The PDK used here is IHP SG13G2 with a modified .lib file: the timing, capacitance and power values were changed, while the .lef, .gds and wire RC files are unchanged. All results below are for the modified .lib, and differ from what the original PDK gives.

--- config.mk ---
export PLATFORM = ihp-sg13g2
export DESIGN_NAME = div_share_arbiter
export DESIGN_NICKNAME = d
export VERILOG_FILES = /design/src/rtl/div_share_arbiter.sv
export SDC_FILE = /design/constraint.sdc
export NUM_CORES = 1
export LEC_CHECK = 0
export ABC_AREA = 1
export BUFFER_PORTS_ARGS = -buffer_cell sg13g2_buf_2
export CAP_MARGIN = 10
export CORE_MARGIN = 25
export CORE_UTILIZATION = 50
export DETAILED_ROUTE_END_ITERATION = 7
export LIB_FILES = /design/modified/sg13g2_stdcell_typ_1p20V_25C.lib
export PLACE_DENSITY = 0.93
export SLEW_MARGIN = 20
export SYNTH_ARGS = -nofsm -noshare
export SYNTH_HDL_FRONTEND = slang
export SYNTH_SLANG_ARGS = --single-unit
--- constraint.sdc ---
create_clock -name clk -period 1.9 [get_ports clk]
set_input_delay 0.38 -clock clk [delete_from_list [all_inputs] [get_ports clk]]
set_output_delay 0.38 -clock clk [all_outputs]
set_load 0.005 [all_outputs]
--- src/rtl/div_share_arbiter.sv ---
// Round-robin arbiter sharing one unsigned fixed-point divider among NREQ requesters.
// Optional divider watchdog is compiled in with `define DIV_TIMEOUT_EN.
module div_share_arbiter #(
    parameter int NREQ = 4,
    parameter int W    = 16,
    parameter int TMO  = 255
) (
    input  logic              clk,
    input  logic              rst,
    input  logic [NREQ-1:0]   req,
    input  logic [NREQ*W-1:0] dividend,
    input  logic [NREQ*W-1:0] divisor,
    output logic [NREQ-1:0]   gnt,
    output logic [NREQ-1:0]   done,
    output logic [W-1:0]      q_out,
    output logic              dvz_out,
    output logic              ovf_out,
    output logic              div_start,
    output logic [W-1:0]      div_a,
    output logic [W-1:0]      div_b,
    input  logic              div_busy,
    input  logic              div_valid,
    input  logic              div_dvz,
    input  logic              div_ovf,
    input  logic [W-1:0]      div_q
);
    localparam int PW = (NREQ > 1) ? $clog2(NREQ) : 1;

    typedef enum logic [1:0] {
        IDLE     = 2'd0,
        ISSUE    = 2'd1,
        WAIT_DIV = 2'd2,
        RESP     = 2'd3
    } state_t;

    state_t          state_r;
    logic [PW-1:0]   ptr_r;
    logic [PW-1:0]   owner_r;
    logic [PW-1:0]   win_s;
    logic [NREQ-1:0] win_oh_s;
    logic            tmo_hit_s;

    // Scan from the far end back toward p so the nearest set bit at or after p wins.
    function automatic logic [PW-1:0] rr_pick(input logic [NREQ-1:0] r, input logic [PW-1:0] p);
        logic [PW-1:0] pick;
        logic [PW:0]   s;
        pick = p;
        for (int k = NREQ - 1; k >= 0; k--) begin
            s = {1'b0, p} + (PW+1)'(k);
            if (s >= (PW+1)'(NREQ)) begin
                s = s - (PW+1)'(NREQ);
            end else begin
                s = s;
            end
            if (r[s[PW-1:0]]) begin
                pick = s[PW-1:0];
            end else begin
                pick = pick;
            end
        end
        return pick;
    endfunction

    function automatic logic [PW-1:0] next_ptr(input logic [PW-1:0] o);
        logic [PW-1:0] n;
        if (o == PW'(NREQ - 1)) begin
            n = {PW{1'b0}};
        end else begin
            n = o + PW'(1);
        end
        return n;
    endfunction

    // Winner selection for the IDLE cycle.
    always_comb begin
        win_s    = rr_pick(req, ptr_r);
        win_oh_s = {{(NREQ-1){1'b0}}, 1'b1} << win_s;
    end

`ifdef DIV_TIMEOUT_EN
    localparam int CW = ($clog2(TMO + 1) > 8) ? $clog2(TMO + 1) : 8;
    logic [CW-1:0] tmo_cnt_r;

    // Watchdog: cleared on issue, counts WAIT cycles; hit marks the TMO-th one.
    always_ff @(posedge clk) begin
        if (!rst) begin
            tmo_cnt_r <= {CW{1'b0}};
        end else if (state_r == ISSUE) begin
            tmo_cnt_r <= {CW{1'b0}};
        end else if (state_r == WAIT_DIV) begin
            tmo_cnt_r <= tmo_cnt_r + CW'(1);
        end else begin
            tmo_cnt_r <= tmo_cnt_r;
        end
    end

    assign tmo_hit_s = (tmo_cnt_r == CW'(TMO - 1));
`else
    assign tmo_hit_s = 1'b0;
`endif

    // Arbitration FSM with all client and divider-side outputs registered.
    always_ff @(posedge clk) begin
        if (!rst) begin
            state_r   <= IDLE;
            ptr_r     <= {PW{1'b0}};
            owner_r   <= {PW{1'b0}};
            gnt       <= {NREQ{1'b0}};
            done      <= {NREQ{1'b0}};
            q_out     <= {W{1'b0}};
            dvz_out   <= 1'b0;
            ovf_out   <= 1'b0;
            div_start <= 1'b0;
            div_a     <= {W{1'b0}};
            div_b     <= {W{1'b0}};
        end else begin
            case (state_r)
                IDLE: begin
                    done      <= {NREQ{1'b0}};
                    q_out     <= {W{1'b0}};
                    dvz_out   <= 1'b0;
                    ovf_out   <= 1'b0;
                    div_start <= 1'b0;
                    if (req != {NREQ{1'b0}}) begin
                        gnt     <= win_oh_s;
                        owner_r <= win_s;
                        div_a   <= dividend[win_s*W +: W];
                        div_b   <= divisor[win_s*W +: W];
                        state_r <= ISSUE;
                    end else begin
                        state_r <= IDLE;
                    end
                end
                ISSUE: begin
                    div_start <= 1'b1;
                    state_r   <= WAIT_DIV;
                end
                WAIT_DIV: begin
                    div_start <= 1'b0;
                    // Result is loaded straight into the outputs so done shows up in RESP.
                    if (div_dvz) begin
                        done    <= gnt;
                        q_out   <= {W{1'b0}};
                        dvz_out <= 1'b1;
                        ovf_out <= 1'b0;
                        state_r <= RESP;
                    end else if (div_ovf || tmo_hit_s) begin
                        done    <= gnt;
                        q_out   <= {W{1'b0}};
                        dvz_out <= 1'b0;
                        ovf_out <= 1'b1;
                        state_r <= RESP;
                    end else if (div_valid) begin
                        done    <= gnt;
                        q_out   <= div_q;
                        dvz_out <= 1'b0;
                        ovf_out <= 1'b0;
                        state_r <= RESP;
                    end else begin
                        state_r <= WAIT_DIV;
                    end
                end
                RESP: begin
                    done    <= {NREQ{1'b0}};
                    q_out   <= {W{1'b0}};
                    dvz_out <= 1'b0;
                    ovf_out <= 1'b0;
                    gnt     <= {NREQ{1'b0}};
                    ptr_r   <= next_ptr(owner_r);
                    state_r <= IDLE;
                end
                default: begin
                    state_r <= IDLE;
                end
            endcase
        end
    end

    div_share_arbiter_chk #(
        .NREQ (NREQ),
        .TMO  (TMO)
    ) u_chk (
        .clk       (clk),
        .rst       (rst),
        .gnt       (gnt),
        .done      (done),
        .div_start (div_start),
        .div_busy  (div_busy)
    );
endmodule

// Protocol checker for the arbiter: ownership, done routing and divider handshake.
module div_share_arbiter_chk #(
    parameter int NREQ = 4,
    parameter int TMO  = 255
) (
    input logic            clk,
    input logic            rst,
    input logic [NREQ-1:0] gnt,
    input logic [NREQ-1:0] done,
    input logic            div_start,
    input logic            div_busy
);
    a_params:    assert property (@(posedge clk) (NREQ >= 2) && (NREQ <= 8) && (TMO >= 1));
    a_gnt_oh:    assert property (@(posedge clk) disable iff (!rst) $onehot0(gnt));
    a_done_own:  assert property (@(posedge clk) disable iff (!rst) (done != {NREQ{1'b0}}) |-> (done == gnt));
    a_start_idl: assert property (@(posedge clk) disable iff (!rst) div_start |-> !div_busy);
endmodule

--- ihp-sg13g2_excerpts/config.mk ---
# Some lines of ihp-sg13g2/config.mk
# The design's config.mk overrides what is set with ?=.
export DONT_USE_CELLS += \
sg13g2_lgcp_1 \
sg13g2_sighold \
sg13g2_slgcp_1 \
sg13g2_dfrbp_2
export IO_PLACER_V ?= Metal2
export IO_PLACER_H ?= Metal3
export CORE_MARGIN ?= 17.5
export PLACE_DENSITY ?= 0.65
export MIN_ROUTING_LAYER    ?= Metal2
export MAX_ROUTING_LAYER    ?= Metal5
--- ihp-sg13g2_excerpts/tech.lef ---
# Some lines of ihp-sg13g2/lef/sg13g2_tech.lef
LAYER Metal1
  TYPE ROUTING ;
  DIRECTION HORIZONTAL ;
  PITCH 0.42 ;
  WIDTH 0.16 ;
END Metal1
LAYER Metal2
  TYPE ROUTING ;
  DIRECTION VERTICAL ;
  PITCH 0.48 ;
  WIDTH 0.20 ;
END Metal2
LAYER Metal3
  TYPE ROUTING ;
  DIRECTION HORIZONTAL ;
  PITCH 0.42 ;
  WIDTH 0.20 ;
END Metal3
LAYER Metal4
  TYPE ROUTING ;
  DIRECTION VERTICAL ;
  PITCH 0.48 ;
  WIDTH 0.20 ;
END Metal4
LAYER Metal5
  TYPE ROUTING ;
  DIRECTION HORIZONTAL ;
  PITCH 0.42 ;
  WIDTH 0.20 ;
END Metal5
# Some lines of ihp-sg13g2/lef/sg13g2_stdcell.lef
SITE CoreSite
  CLASS CORE ;
  SIZE 0.48 BY 3.78 ;
END CoreSite
--- ihp-sg13g2_excerpts/setRC.tcl ---
# Some lines of ihp-sg13g2/setRC.tcl
# kohm/um and pF/um, for estimates until the routed wires are extracted.
set_layer_rc -layer Metal2 -resistance 2.53519E-03 -capacitance 1.69121E-04
set_layer_rc -layer Metal3 -resistance 1.54329E-03 -capacitance 1.82832E-04
set_layer_rc -layer Metal4 -resistance 6.31424E-04 -capacitance 1.66454E-04
set_layer_rc -layer Metal5 -resistance 6.84051E-04 -capacitance 8.57431E-05
set_wire_rc -signal -resistance 2.07259E-03 -capacitance 1.73072E-04
set_wire_rc -clock -resistance 2.48603E-03 -capacitance 1.44812E-04
--- ihp-sg13g2_excerpts/modified/cells.lib ---
/* Modified .lib (not the original IHP SG13G2 values) */
/* Excerpt of the modified library that the flow read. It holds, for a selection of cell families,
   the type with the most total area after synthesis of the first run. It also covers part of the
   worst setup path after synthesis of the first run. Delay tables are given for some arcs of that
   path, cut to the rows and columns near its slews and loads. Further tables are examples, with
   their first few index points only. Other cells, attributes and tables are omitted. */
/* /design/modified/sg13g2_stdcell_typ_1p20V_25C.lib (modified) */
library (sg13g2_stdcell_typ_1p20V_25C) {
  delay_model : table_lookup;
  capacitive_load_unit (1,pf);
  leakage_power_unit : "1pW";
  time_unit : "1ns";
  voltage_unit : "1V";
  input_threshold_pct_fall : 50;
  input_threshold_pct_rise : 50;
  nom_voltage : 1.2;
  output_threshold_pct_fall : 50;
  output_threshold_pct_rise : 50;
  slew_lower_threshold_pct_fall : 20;
  slew_lower_threshold_pct_rise : 20;
  slew_upper_threshold_pct_fall : 80;
  slew_upper_threshold_pct_rise : 80;
  power_lut_template (POWER_7x7ds1) {
    variable_1 : input_transition_time;
    variable_2 : total_output_net_capacitance;
  }
  lu_table_template (TIMING_DELAY_7x7ds1) {
    variable_1 : input_net_transition;
    variable_2 : total_output_net_capacitance;
  }
  power_lut_template (passive_POWER_7x1ds1) {
    variable_1 : input_transition_time;
  }
  cell (sg13g2_a21oi_1) {
    area : 9.072;
    cell_leakage_power : 59.528;
    pin (Y) {
      direction : "output";
      function : "!((A1*A2)+B1)";
      timing () {
        related_pin : "A1";
        timing_sense : negative_unate;
        timing_type : combinational;
        cell_rise (TIMING_DELAY_7x7ds1) {
          index_1 ("0.0186, 0.0966, 0.174");
          index_2 ("0.001, 0.0234, 0.039");
          values ( \
            "0.0572304, 0.218018, 0.327858", \
            "0.0886303, 0.257618, 0.367975", \
            "0.105819, 0.290911, 0.402673" \
          );
        }
      }
    }
    pin (A1) {
      direction : "input";
      capacitance : 0.00286322;
      rise_capacitance : 0.00283662;
      fall_capacitance : 0.00288982;
    }
    pin (A2) {
      direction : "input";
      capacitance : 0.00289702;
      rise_capacitance : 0.00294103;
      fall_capacitance : 0.002853;
    }
    pin (B1) {
      direction : "input";
      capacitance : 0.00273438;
      rise_capacitance : 0.00280136;
      fall_capacitance : 0.0026674;
    }
  }
  cell (sg13g2_and2_1) {
    area : 9.072;
    cell_leakage_power : 71.5572;
    pin (X) {
      direction : "output";
      function : "(A*B)";
      timing () {
        related_pin : "A";
        timing_sense : positive_unate;
        timing_type : combinational;
        cell_fall (TIMING_DELAY_7x7ds1) {
          index_1 ("0.0186, 0.0966");
          index_2 ("0.001, 0.0234, 0.039");
          values ( \
            "0.0456682, 0.0909614, 0.11925", \
            "0.0728494, 0.119272, 0.147674" \
          );
        }
      }
    }
    pin (A) {
      direction : "input";
      capacitance : 0.00261884;
      rise_capacitance : 0.0026207;
      fall_capacitance : 0.00261696;
    }
    pin (B) {
      direction : "input";
      capacitance : 0.0026122;
      rise_capacitance : 0.00266718;
      fall_capacitance : 0.00255722;
    }
  }
  cell (sg13g2_buf_8) {
    area : 23.5872;
    cell_leakage_power : 353.272;
    pin (X) {
      direction : "output";
      function : "A";
      timing () {
        related_pin : "A";
        timing_sense : positive_unate;
        timing_type : combinational;
        cell_fall (TIMING_DELAY_7x7ds1) {
          index_1 ("0.0186, 0.0966");
          index_2 ("0.001, 0.1872");
          values ( \
            "0.0794314, 0.162016", \
            "0.126249, 0.210358" \
          );
        }
      }
    }
    pin (A) {
      direction : "input";
      capacitance : 0.00693828;
      rise_capacitance : 0.00705417;
      fall_capacitance : 0.0068224;
    }
  }
  cell (sg13g2_dfrbpq_1) {
    area : 48.9888;
    cell_leakage_power : 199.101;
    pin (Q) {
      direction : "output";
      function : "IQ";
      timing () {
        related_pin : "CLK";
        timing_sense : non_unate;
        timing_type : rising_edge;
        cell_rise (TIMING_DELAY_7x7ds1) {
          index_1 ("0.0186, 0.0966, 0.174");
          index_2 ("0.001, 0.0234");
          values ( \
            "0.203206, 0.288023", \
            "0.252048, 0.337613", \
            "0.285418, 0.370825" \
          );
        }
      }
    }
    pin (CLK) {
      direction : "input";
      capacitance : 0.00243732;
      rise_capacitance : 0.00261303;
      fall_capacitance : 0.00223232;
      internal_power () {
        rise_power (passive_POWER_7x1ds1) {
          index_1 ("0.0186, 0.0966, 0.174");
          values ( \
            "0.019111, 0.0184427, 0.0184883" \
          );
        }
      }
    }
    pin (D) {
      direction : "input";
      capacitance : 0.00124927;
      rise_capacitance : 0.00124039;
      fall_capacitance : 0.00125815;
    }
    pin (RESET_B) {
      direction : "input";
      capacitance : 0.00447626;
      rise_capacitance : 0.004485;
      fall_capacitance : 0.00446897;
    }
    ff (IQ,IQN) {
      clear : "RESET_B'";
      clocked_on : "CLK";
      next_state : "D";
    }
  }
  cell (sg13g2_inv_1) {
    area : 5.4432;
    cell_leakage_power : 37.8019;
    pin (Y) {
      direction : "output";
      function : "!(A)";
      timing () {
        related_pin : "A";
        timing_sense : negative_unate;
        timing_type : combinational;
        cell_rise (TIMING_DELAY_7x7ds1) {
          index_1 ("0.0186, 0.0966");
          index_2 ("0.001, 0.0234, 0.039");
          values ( \
            "0.0236494, 0.0976314, 0.147358", \
            "0.0458084, 0.146486, 0.198193" \
          );
        }
      }
    }
    pin (A) {
      direction : "input";
      capacitance : 0.00329757;
      rise_capacitance : 0.00335708;
      fall_capacitance : 0.00323807;
    }
  }
  cell (sg13g2_nand2_2) {
    area : 10.8864;
    pin (Y) {
      direction : "output";
      function : "!(A*B)";
      timing () {
        related_pin : "A";
        timing_sense : negative_unate;
        timing_type : combinational;
        cell_fall (TIMING_DELAY_7x7ds1) {
          index_1 ("0.0186, 0.0966");
          index_2 ("0.001, 0.0468");
          values ( \
            "0.0258159, 0.119493", \
            "0.0452577, 0.157993" \
          );
        }
      }
    }
    pin (A) {
      direction : "input";
      capacitance : 0.00536796;
      rise_capacitance : 0.00545685;
      fall_capacitance : 0.00527907;
    }
    pin (B) {
      direction : "input";
      capacitance : 0.0054846;
      rise_capacitance : 0.00571422;
      fall_capacitance : 0.00525499;
    }
  }
  cell (sg13g2_nand3_1) {
    area : 9.072;
    cell_leakage_power : 51.439;
    pin (Y) {
      direction : "output";
      function : "!(A*B*C)";
      internal_power () {
        related_pin : "C";
        rise_power (POWER_7x7ds1) {
          index_1 ("0.0186, 0.0966");
          index_2 ("0.001, 0.0234, 0.039");
          values ( \
            "0.00367882, 0.00369747, 0.0036355", \
            "0.00334672, 0.00353057, 0.0035215" \
          );
        }
      }
    }
    pin (A) {
      direction : "input";
      capacitance : 0.00276458;
      rise_capacitance : 0.00279911;
      fall_capacitance : 0.00273005;
    }
    pin (B) {
      direction : "input";
      capacitance : 0.00288911;
      rise_capacitance : 0.00299031;
      fall_capacitance : 0.00278791;
    }
    pin (C) {
      direction : "input";
      capacitance : 0.00286;
      rise_capacitance : 0.00297624;
      fall_capacitance : 0.00274377;
    }
  }
  cell (sg13g2_nor2_2) {
    area : 10.8864;
    pin (Y) {
      direction : "output";
      function : "!(A+B)";
      timing () {
        related_pin : "A";
        timing_sense : negative_unate;
        timing_type : combinational;
        cell_rise (TIMING_DELAY_7x7ds1) {
          index_1 ("0.0186, 0.0966");
          index_2 ("0.001, 0.0234");
          values ( \
            "0.036637, 0.0987688", \
            "0.0583371, 0.127315" \
          );
        }
      }
    }
    pin (A) {
      direction : "input";
      capacitance : 0.00493282;
      rise_capacitance : 0.00489396;
      fall_capacitance : 0.00497168;
    }
    pin (B) {
      direction : "input";
      capacitance : 0.00476367;
      rise_capacitance : 0.00488845;
      fall_capacitance : 0.00463888;
    }
  }
  cell (sg13g2_nor2b_1) {
    area : 9.072;
    cell_leakage_power : 57.3135;
    pin (Y) {
      direction : "output";
      function : "!(A+!B_N)";
      internal_power () {
        related_pin : "B_N";
        rise_power (POWER_7x7ds1) {
          index_1 ("0.0186, 0.0966");
          index_2 ("0.001, 0.0234");
          values ( \
            "0.00593754, 0.00616515", \
            "0.00580196, 0.0060933" \
          );
        }
      }
    }
    pin (A) {
      direction : "input";
      capacitance : 0.00248496;
      rise_capacitance : 0.00254777;
      fall_capacitance : 0.00242214;
    }
    pin (B_N) {
      direction : "input";
      capacitance : 0.00192604;
      rise_capacitance : 0.00195171;
      fall_capacitance : 0.00190038;
    }
  }
  cell (sg13g2_o21ai_1) {
    area : 9.072;
    cell_leakage_power : 55.7216;
    pin (Y) {
      direction : "output";
      function : "!((A1+A2)*B1)";
      timing () {
        related_pin : "A1";
        timing_sense : negative_unate;
        timing_type : combinational;
        cell_rise (TIMING_DELAY_7x7ds1) {
          index_1 ("0.0186, 0.0966");
          index_2 ("0.001, 0.0234");
          values ( \
            "0.0755309, 0.252699", \
            "0.107744, 0.289316" \
          );
        }
      }
    }
    pin (A1) {
      direction : "input";
      capacitance : 0.00333783;
      rise_capacitance : 0.00342954;
      fall_capacitance : 0.00324613;
    }
    pin (A2) {
      direction : "input";
      capacitance : 0.00330719;
      rise_capacitance : 0.00349226;
      fall_capacitance : 0.00312212;
    }
    pin (B1) {
      direction : "input";
      capacitance : 0.00317753;
      rise_capacitance : 0.00326662;
      fall_capacitance : 0.00308844;
    }
  }
  cell (sg13g2_tiehi) {
    area : 7.2576;
    cell_leakage_power : 32.517;
    pin (L_HI) {
      direction : "output";
      function : "1";
    }
  }
  cell (sg13g2_xnor2_1) {
    area : 14.5152;
    cell_leakage_power : 161.657;
    pin (Y) {
      direction : "output";
      function : "!(A^B)";
      timing () {
        related_pin : "A";
        timing_sense : non_unate;
        timing_type : combinational;
        cell_rise (TIMING_DELAY_7x7ds1) {
          index_1 ("0.0186, 0.0966");
          index_2 ("0.001, 0.0234");
          values ( \
            "0.0375333, 0.128626", \
            "0.0565371, 0.150822" \
          );
        }
      }
    }
    pin (A) {
      direction : "input";
      capacitance : 0.00528448;
      rise_capacitance : 0.00531568;
      fall_capacitance : 0.00525328;
    }
    pin (B) {
      direction : "input";
      capacitance : 0.00478301;
      rise_capacitance : 0.00480303;
      fall_capacitance : 0.00476299;
    }
  }
}
(results with the modified .lib)
# Cells and area after synthesis of the first run, for the excerpt's cell types
# synth_cells_by_type
cell,n,total_area_um2
dfrbpq_1,65,3184.3
nand3_1,112,1016.1
nor2b_1,80,725.8
a21oi_1,54,489.9
inv_1,43,234.1
nand2_2,17,185.1
buf_8,7,165.1
xnor2_1,4,58.1
nor2_2,4,43.5
o21ai_1,4,36.3
and2_1,3,27.2
tiehi,1,7.3
other types (16),186,1674.3
all cells,580,7846.9

# Slew, load and delay along the worst setup path after synthesis of the first run
# No wires, ideal clock.
# synth_path_start
path_type,register -> register
launch_clk_at_ns,0.0000
# synth_path_arcs
cell,arc,edges,in_slew_ns,load_pF,arc_delay_ns
dfrbpq_1,CLK -> Q,rise -> rise,0.0000,0.0140,0.2408
buf_16,A -> X,rise -> rise,0.0874,0.0511,0.1250
xnor2_1,A -> Y,rise -> rise,0.0373,0.0150,0.0996
nand2_2,B -> Y,rise -> fall,0.1057,0.0055,0.0652
nand2_1,A -> Y,fall -> rise,0.0355,0.0055,0.0382
nand2b_2,B -> Y,rise -> fall,0.0350,0.0053,0.0389
nand2_2,A -> Y,fall -> rise,0.0302,0.0055,0.0279
nand2_2,A -> Y,rise -> fall,0.0258,0.0054,0.0367
and2_1,A -> X,fall -> fall,0.0305,0.0068,0.0616
buf_8,A -> X,fall -> fall,0.0267,0.0188,0.0922
buf_16,A -> X,fall -> fall,0.0289,0.0346,0.0933
nor2_2,A -> Y,fall -> rise,0.0287,0.0211,0.0960
buf_8,A -> X,rise -> rise,0.0977,0.0520,0.1441
nand2_2,A -> Y,rise -> fall,0.0530,0.0027,0.0383
nand3_1,A -> Y,fall -> rise,0.0258,0.0026,0.0301
nor2b_1,A -> Y,rise -> fall,0.0348,0.0047,0.0332
nor2b_2,A -> Y,fall -> rise,0.0272,0.0012,0.0314
# synth_capture
t_arrival_ns,1.2924
required_ns,1.7480
setup_slack_ns,0.4556

(results with the modified .lib)
==> results of run 1 <==
-- sequential cells by signal, summed over array words and instances (netlist names) --
name       flops
div_a         16
div_b         16
q_out         16
done           4
gnt            4
owner_r        2
ptr_r          2
state_r        2
div_start      1
dvz_out        1
ovf_out        1
-- worst max-delay path, cell delays in order (launching register included) --
cell and delay (ns):
dfrbpq_1 0.29, buf_1 0.18, nor2_1 0.07, nor3_1 0.13
nand2b_2 0.12, nand2_2 0.05, nand2_2 0.03, and2_1 0.17
buf_4 0.21, buf_1 0.18, nand3_1 0.11, nand3_1 0.05
nor2b_1 0.04, nor2b_2 0.04
-- kinds of logic after synthesis --
logic type | Yosys count
XOR/XNOR | 4
AO/OA/AOI/OAI | 69
other | 1
buffers and inverters | 88
flip-flops | 65
AND/OR/NAND/NOR | 353
-- what timing repair did --
action,in CTS,in global routing
setup buffers,0,6
setup endpoints to repair,0,26
resized for setup,0,18
-- stage by stage --
| stage | instance area [µm²] | instances |
|---|---|---|
| after CTS | 10700 | 913 |
| final | 10820 | 919 |
| after global routing | 10820 | 919 |
| after global placement | 10170 | 881 |
| after floorplan | 8312 | 644 |
| after detailed placement | 10170 | 881 |
-- worst min-delay path by stage --
stage / to / depth (start not counted) / slack (ns) / from
2_1_floorplan: div_start / 2 / 0.34 / div_start
4_1_cts: q_out[6] / 3 / 0.18 / div_q[6]
6_report: q_out[9] / 3 / 0.20 / div_q[9]
3_3_place_gp: div_start / 2 / 0.34 / div_start
5_1_grt: q_out[6] / 3 / 0.16 / div_q[6]
3_5_place_dp: div_start / 2 / 0.35 / div_start
-- cell usage after synthesis, drive strengths merged --
library cell,count
nand3,112
nor2b,96
nand2,69
dfrbpq,65
nor2,63
a21oi,55
inv,45
buf,43
a22oi,10
nor3,6
and2,4
o21ai,4
xnor2,4
nand2b,2
nor4,1
tiehi,1
-- routing by layer --
layer | wire length (µm) | global-route usage (%)
Metal2 | 12500 | 25.46
Metal3 | 9284 | 14.69
Metal4 | 931 | 0.4486
Metal5 | 0 | 0
-- layout make-up --
| cell class | instances | area [µm²] |
|---|---|---|
| tie cells | 65 | 471.7 |
| flip-flops and latches | 65 | 3184 |
| fillers | 762 | 4277 |
| multi-input cells | 426 | 3821 |
| clock buffers | 32 | 528.0 |
| inverters | 45 | 259.5 |
| repair buffers | 286 | 2555 |
-- power by group --
group | switching (W) | total [W] | internal (W)
Sequential | 0.0000615 | 0.00367 | 0.00361
Combinational | 0.000673 | 0.00162 | 0.000948
Clock | 0.000373 | 0.00170 | 0.00133
Total | 0.00111 | 0.00699 | 0.00589
==> impl_results.md, run 1 <==
* Status: complete, but fails checks
* Failing checks: fanout limit
* Vias in the first global route at between 4000 and 5000
* Critical path endpoint: div_a[13]
* GRT overflow at 0
* Commonest non-fill, non-tap cells in the layout: buf_2, nand3_1, nor2b_1, dfrbpq_1, tiehi
* GR Util All Layers at 9.832%
* Worst setup SP type: flop
* Via/cell ratio at between 5 and 6
* Area share of the largest cell type after synthesis at approximately two fifths
* PwrDens at between 600 and 700 mW/mm²
* XOR/XNOR share of the synthesized area at less than 1%
* # nets final at ~1100
* Hold Crit Class: input pin to flop
* Power after layout at 0.006994 W
* Reg clk slew, reported paths at ~0.04 ns
* Final ANT Viol Nets at 0
* Number of synthesized register bits at between 60 and 70
* Mux share of post-synthesis cell area at 0%
* Largest family of logic cells by synthesized area: simple AND/OR/NAND/NOR gates
* Slew of the pin with the lowest slew margin at between 0.2 and 0.3 ns
* Worst EP required at around 2.1 ns
* Drt total wl at 22.72 mm
* # DRC at 0
* Leading area contributor after synthesis: dfrbpq_1
* Crit path from: ptr_r[0]
* Full die area at 0.03072 mm²
* DIE WIDTH at between 150 and 200 µm
* Routability congestion estimate at around 0.61
* Root Buffer Master: buf_4
* CP Capture Type: flop
* Compound-Gate Fraction of Synth Area at roughly 8.3%
* RSZ-0062 raised after global routing: yes
* Final WS setup at a little under 0.1 ns
* Worst R2R End: div_a[13]
* # rows at 32
* Routed via count at between 4000 and 5000
* Core area at about 0.015 mm²
* Register-to-register setup slack at slightly below 0.1 ns
* Crit path max fanout at 8
* Fmax achieved at 554.4 MHz
* # setup viols final at 0
* Initial DRC Count at roughly 290
* Max-Cap Viols at 0
* Top-Level Pins at between 200 and 250
* Max_slew headroom at 89.80%
* Clock tree buffer depth at 2
* Avg Cell Area, Syn at 13.53 µm²
* Syn Inst Count at just under 600
* Diode count at 0
* Area contributors post-synth: dfrbpq_1, nand3_1, nor2b_1
* Dpl hpwl at about 19 mm
* P&R area growth vs syn at 37.87%
* R2R cell count at 13
* First-pass GRT wire length at 33.77 mm
* Post-Syn Area at between 0.007 and 0.008 mm²
* H-tree depth at 4
* Post-place setup slack at 0.03627 ns
* Synth unique cells at 28
* Initial Util at roughly 52%
* FF-to-FF Start: ptr_r[0]
* Drt wl/cell at around 25 µm
* Port bufs at between 200 and 250
* Largest net degree at the start of global routing at 17
* Final Util at between 70% and 80%
* Ys Warns at 1
* Worst EP arrival at just over 2 ns
* Crit path time final at approximately 1.8 ns
* CTS sink count at 65
* Hold violation total from the final report at 0
* Initial antenna violation count at 0
* Fraction of layout cells with a size suffix above 1 at ~34%
* Pins over their fanout limit at 1
* Skew final at between 0.004 and 0.005 ns
* CTS tree: built
* Setup TNS at 0 ns
* Sequential-to-total area share from yosys stat at 40.58%
* Commonest non-fill, non-tap cell in the layout: buf_2
* Pins over their slew limit at 0
* First-pass detailed-route iteration total at 4
* Hold_ws at between 0.15 and 0.2 ns
* Simple-gate portion of the synthesized area at about two fifths
* Hold-fix buffers, CTS at 0
* CTS Buf Count at 17
* WS Path Type: flop to flop
* Die height at approximately 180 µm
* Pleak at 175.9 nW
* Final worst-path cycle share at between 90 and 100%
* Peak VDD IR at 8.193 mV
* Tapcells at 0
* Worst-Skew Late Latency at ~0.39 ns
Power figures use the tool's default switching activity.
==> run 2: changes to the inputs <==
- CELL_PAD_IN_SITES_DETAIL_PLACEMENT: default -> 1
- CELL_PAD_IN_SITES_GLOBAL_PLACEMENT: default -> 1
- CORE_MARGIN: 25 -> 22
- CORE_UTILIZATION: 50 -> 37
(results with the modified .lib)
==> impl_results.md, run 2 (synthesis results as in run 1) <==
* PwrDens at about 740 mW/mm²
* Final ANT Viol Nets at 0
* FF-to-FF Start: ptr_r[0]
* Dpl hpwl at between 20 and 25 mm
* Routed via count at between 4000 and 5000
* Max-Cap Viols at 0
* Net Sw Frac at between 15 and 20%
* CP Capture Type: flop
* Core area at roughly 0.021 mm²
* Commonest non-fill, non-tap cells in the layout: buf_2, nand3_1, nor2b_1, tiehi, dfrbpq_1
* H-tree depth at 4
* Crit path time final at between 1.5 and 2 ns
* Sequential power share at 45.0%
* Clock tree buffer depth at 2
* DIE WIDTH at 189.6 µm
* Status: complete, but fails checks
* CTS sink count at between 60 and 70
* Pins over their slew limit at 0
* Initial antenna violation count at 0
* Failing checks: fanout limit
* Vias in the first global route at about 5000
* Fmax achieved at ~570 MHz
* Hold_ws at 0.2508 ns
* Port bufs at 211
* Cell Int Power at a little under 0.007 W
* CTS Buf Count at 17
* Pins over their fanout limit at 1
* Peak VDD IR at approximately 17 mV
* Pleak at between 300 and 400 nW
* Worst R2R End: div_b[4]
* Largest net degree at the start of global routing at 17
* Post-DP Area at slightly above 0.01 mm²
* Die height at about 190 µm
* WS Path Type: flop to flop
* Final worst-path cycle share at 93.02%
* Reg clk slew, reported paths at about 0.040 ns
* Max_slew headroom at between 80% and 90%
* Commonest non-fill, non-tap cell in the layout: buf_2
* NetSw at about 0.0013 W
* HP Start: div_q[4]
* Top-Level Pins at 213
* Fin area at ~0.011 mm²
* Root Buffer Master: buf_8
* Via/cell ratio at between 5 and 6
* Drt wl/cell at between 20 and 30 µm
* Slew of the pin with the lowest slew margin at ~0.26 ns
* P&R area growth vs syn at 41.94%
* Power after layout at 0.008197 W
* Worst EP arrival at 1.97 ns
* Cells on Worst Hold Path at 3
* Fraction of layout cells with a size suffix above 1 at about a third
* First-pass GRT wire length at around 38 mm
* CTS tree: built
* Skew final at 0.002758 ns
* Full die area at ~0.036 mm²
* Clock share of power at a little over a third
* Drt total wl at 26.24 mm
* Register-to-register setup slack at 0.13 ns
* Hold Path Sink: q_out[4]
* Worst-Skew Late Latency at around 0.35 ns
* Crit path max fanout at 7
* Worst EP required at 2.10 ns
* Top Registers: div_a: 16 flops, div_b: 16 flops, q_out: 16 flops
* # DRC at 0
* Hold-fix buffers, CTS at 0
* Setup TNS at 0 ns
* # setup viols final at 0
* GR Util All Layers at between 9 and 10%
* GRT overflow at 0
* # nets final at between 1000 and 1500
* Hold Crit Class: input pin to flop
* Routability congestion estimate at approximately 0.6
* Tapcells at 0
* Initial Util at between 30% and 40%
* # rows at 38
* Worst setup SP type: flop
* Combinational fraction of design power at 20.2%
* R2R cell count at 13
* Initial DRC Count at about 300
* Hold violation total from the final report at 0
* Diode count at 0
* First-pass detailed-route iteration total at 5
## run 2: worst max-delay path by stage
stage	startpoint	end	slack [ns]	cells after the start
detailed placement	req[2]	div_a[14]	-0.03	14
global placement	req[2]	div_a[15]	0.05	14
global route	ptr_r[0]	div_b[1]	-0.02	13
CTS	ptr_r[1]	div_a[0]	0.04	13
floorplan	ptr_r[0]	div_a[12]	0.46	16
finish	ptr_r[0]	div_b[4]	0.13	13
## run 2: power by group through the flow
stage,logic (W),registers [W],clock network [W]
floorplan,0.00107,0.00371,0
global placement,0.00155,0.00371,0
detailed placement,0.00158,0.00372,0
CTS,0.00161,0.00369,0.00288
global route,0.00181,0.00370,0.00294
finish,0.00165,0.00369,0.00286
## run 2: layout make-up
cell class | instances | area (µm²)
fillers | 1593 | 9752
multi-input cells | 426 | 3816
inverters | 45 | 259.5
clock buffers | 32 | 885.4
flip-flops and latches | 65 | 3186
repair buffers | 286 | 2520
tie cells | 65 | 471.7
## run 2: timing repair
item / 4_1_cts / 5_1_grt
setup buffers: 0 / 6
setup endpoints to repair: 14 / 19
pin swaps: 0 / 4
gates resized for setup: 1 / 8
## run 2: worst max-delay path, stage by stage, from the launching register on
cell and delay [ns]:
dfrbpq_2 0.33, nor2_1 0.08, nor3_1 0.17, nor2_1 0.07, nand2_1 0.04, nand2_1 0.05, nand2_2 0.04, xnor2_1 0.21
nor2_2 0.19, buf_1 0.16, nand2_1 0.05, nand3_1 0.10, nor2b_1 0.09, nor2b_1 0.04
## run 2: routing by layer
| metal | share of wire [%] | track usage [%] | vias to the layer above | wire [µm] |
|---|---|---|---|---|
| Metal4 | 4.2 | 0.4245 | 0 | 1095 |
| Metal5 | 0 | 0 | - | 0 |
| Metal3 | 36 | 12.66 | 145 | 9483 |
| Metal1 | - | - | 2531 | - |
| Metal2 | 60 | 27.67 | 2226 | 15660 |
## run 2: per-stage QoR
step | util, % | setup WS (ns) | cells
floorplan | - | 0.4556 | 644
global placement | 48.68 | 0.04923 | 881
detailed placement | 48.68 | -0.03475 | 881
CTS | 52.93 | 0.03579 | 913
global route | 53.32 | -0.01791 | 919
finish | 53.32 | 0.1327 | 919
==> run 3: changes to the inputs <==
- SKIP_LAST_GASP: default -> 1
- clock period: 1.9 -> 2 ns (I/O delays scaled with it)
(results with the modified .lib)
==> impl_results.md, run 3 (synthesis results as in run 1) <==
* Status: complete, but fails checks
* Failing checks: fanout limit
* CP max stage cell: dfrbpq_1
* Top Registers: div_a: 16 flops, div_b: 16 flops, q_out: 16 flops
* P&R area growth vs syn at 41.04%
* # nets final at ~1100
* First-pass detailed-route iteration total at 4
* Final ANT Viol Nets at 0
* Fraction of layout cells with a size suffix above 1 at roughly a third
* CTS sink count at 65
* Pleak at between 300 and 400 nW
* Diode count at 0
* Pins over their fanout limit at 1
* Initial antenna violation count at 0
* First-pass GRT wire length at 38.22 mm
* Max_slew headroom at between 80% and 90%
* Final worst-path cycle share at between 90 and 100%
* # setup viols final at 0
* # DRC at 0
* Pins over their slew limit at 0
* Worst-Skew Late Latency at between 0.3 and 0.4 ns
* Dpl hpwl at 20.95 mm
* Crit path time final at around 1.8 ns
* Commonest non-fill, non-tap cell in the layout: buf_2
* WP buf/inv at 3
* Post-CTS setup buffer count at 0
* Max-Cap Viols at 0
* Full die area at ~0.036 mm²
* Cells along the critical path: xnor2_1, inv_2, and2_2, nor2_2, nand2_2, nand2_2, and2_1, buf_4, buf_1, nand3_1, nand3_1, nor2b_1, nor2b_1
* Slew of the pin with the lowest slew margin at between 0.2 and 0.3 ns
* Peak VDD IR at around 7 mV
* Post-place setup slack at between 0.05 and 0.06 ns
* Routed via count at approximately 4800
* Crit path max fanout at 8
* Routability congestion estimate at 0.5948
* Reg clk slew, reported paths at 0.04 ns
* Drt wl/cell at between 20 and 30 µm
* Tapcells at 0
* GR Util All Layers at roughly a tenth
* Worst EP arrival at 2.00 ns
* Die height at between 150 and 200 µm
* DIE WIDTH at between 150 and 200 µm
* Commonest non-fill, non-tap cells in the layout: buf_2, nand3_1, nor2b_1, tiehi, dfrbpq_1
* Worst EP required at 2.19 ns
* # rows at 38
* Hold Crit Class: input pin to flop
* Setup TNS at 0 ns
* Initial DRC Count at around 290
* Port bufs at between 200 and 250
* Worst setup SP type: flop
* CTS tree: built
* Via/cell ratio at approximately 5.3
* CP Capture Type: flop
* CTS Buf Count at 17
* Hold violation total from the final report at 0
* Top-Level Pins at 213
* WS Path Type: flop to flop
* Root Buffer Master: buf_8
* RSZ-0062 raised after global routing: no
* Vias in the first global route at just over 5000
* H-tree depth at 4
* GRT overflow at 0
* # resized after CTS at 0
* Core area at between 0.02 and 0.025 mm²
* Final Util at between 50% and 60%
* CP top delay family: simple AND/OR/NAND/NOR gates
* PwrDens at 700.2 mW/mm²
* Final WS setup at 0.1839 ns
* Largest net degree at the start of global routing at 17
* Drt total wl at approximately 26 mm
* Register-to-register setup slack at around 0.18 ns
* Fmax achieved at approximately 550 MHz
* Clock tree buffer depth at 2
* Skew final at 0.009239 ns
* Hold-fix buffers, CTS at 0
* Slowest stage delay, CP at 0.33 ns
* Initial Util at 37.56%
## run 3: where the power goes
group	switching, W	internal (W)
Clock	0.000446	0.00227
Combinational	0.000694	0.000841
Sequential	0.0000645	0.00344
Total	0.00120	0.00655
## run 3: worst register-to-register path: stages, from the launching register on
cell	delay, ns
dfrbpq_1	0.33
xnor2_1	0.15
inv_2	0.06
and2_2	0.08
nor2_2	0.05
nand2_2	0.05
nand2_2	0.04
and2_1	0.20
buf_4	0.25
buf_1	0.19
nand3_1	0.10
nand3_1	0.07
nor2b_1	0.04
nor2b_1	0.06
## run 3: layout make-up
| class | instances | area (µm²) |
|---|---|---|
| inverters | 45 | 259.5 |
| flip-flops and latches | 65 | 3186 |
| clock buffers | 32 | 885.4 |
| repair buffers | 280 | 2448 |
| fillers | 1600 | 9823 |
| multi-input cells | 426 | 3817 |
| tie cells | 65 | 471.7 |
## run 3: worst paths after layout
check	startpoint	end	cells after the start
hold / removal	div_q[5]	q_out[5]	3
hold reg to reg	div_start	div_start	2
setup reg to reg	ptr_r[1]	div_a[1]	13
setup / recovery	ptr_r[1]	div_a[1]	13
## run 3: metrics by stage
stage               instances  area [µm²]  power, W  hold slack [ns]
floorplan                 644        8312  0.004539           0.3418
global placement          881       10170  0.004990           0.3443
detailed placement        881       10170  0.005035           0.3527
CTS                       913       11060  0.007766           0.2506
global route              913       11070  0.007977           0.2460
finish                    913       11070  0.007750           0.2638
## run 3: routing by layer
layer | vias to the layer above | wire length (µm) | track usage, %
Metal4 | 2 | 602 | 0.2122
Metal1 | 2518 | - | -
Metal3 | 96 | 9782 | 12.95
Metal2 | 2232 | 15830 | 27.45
Metal5 | - | 3 | 0
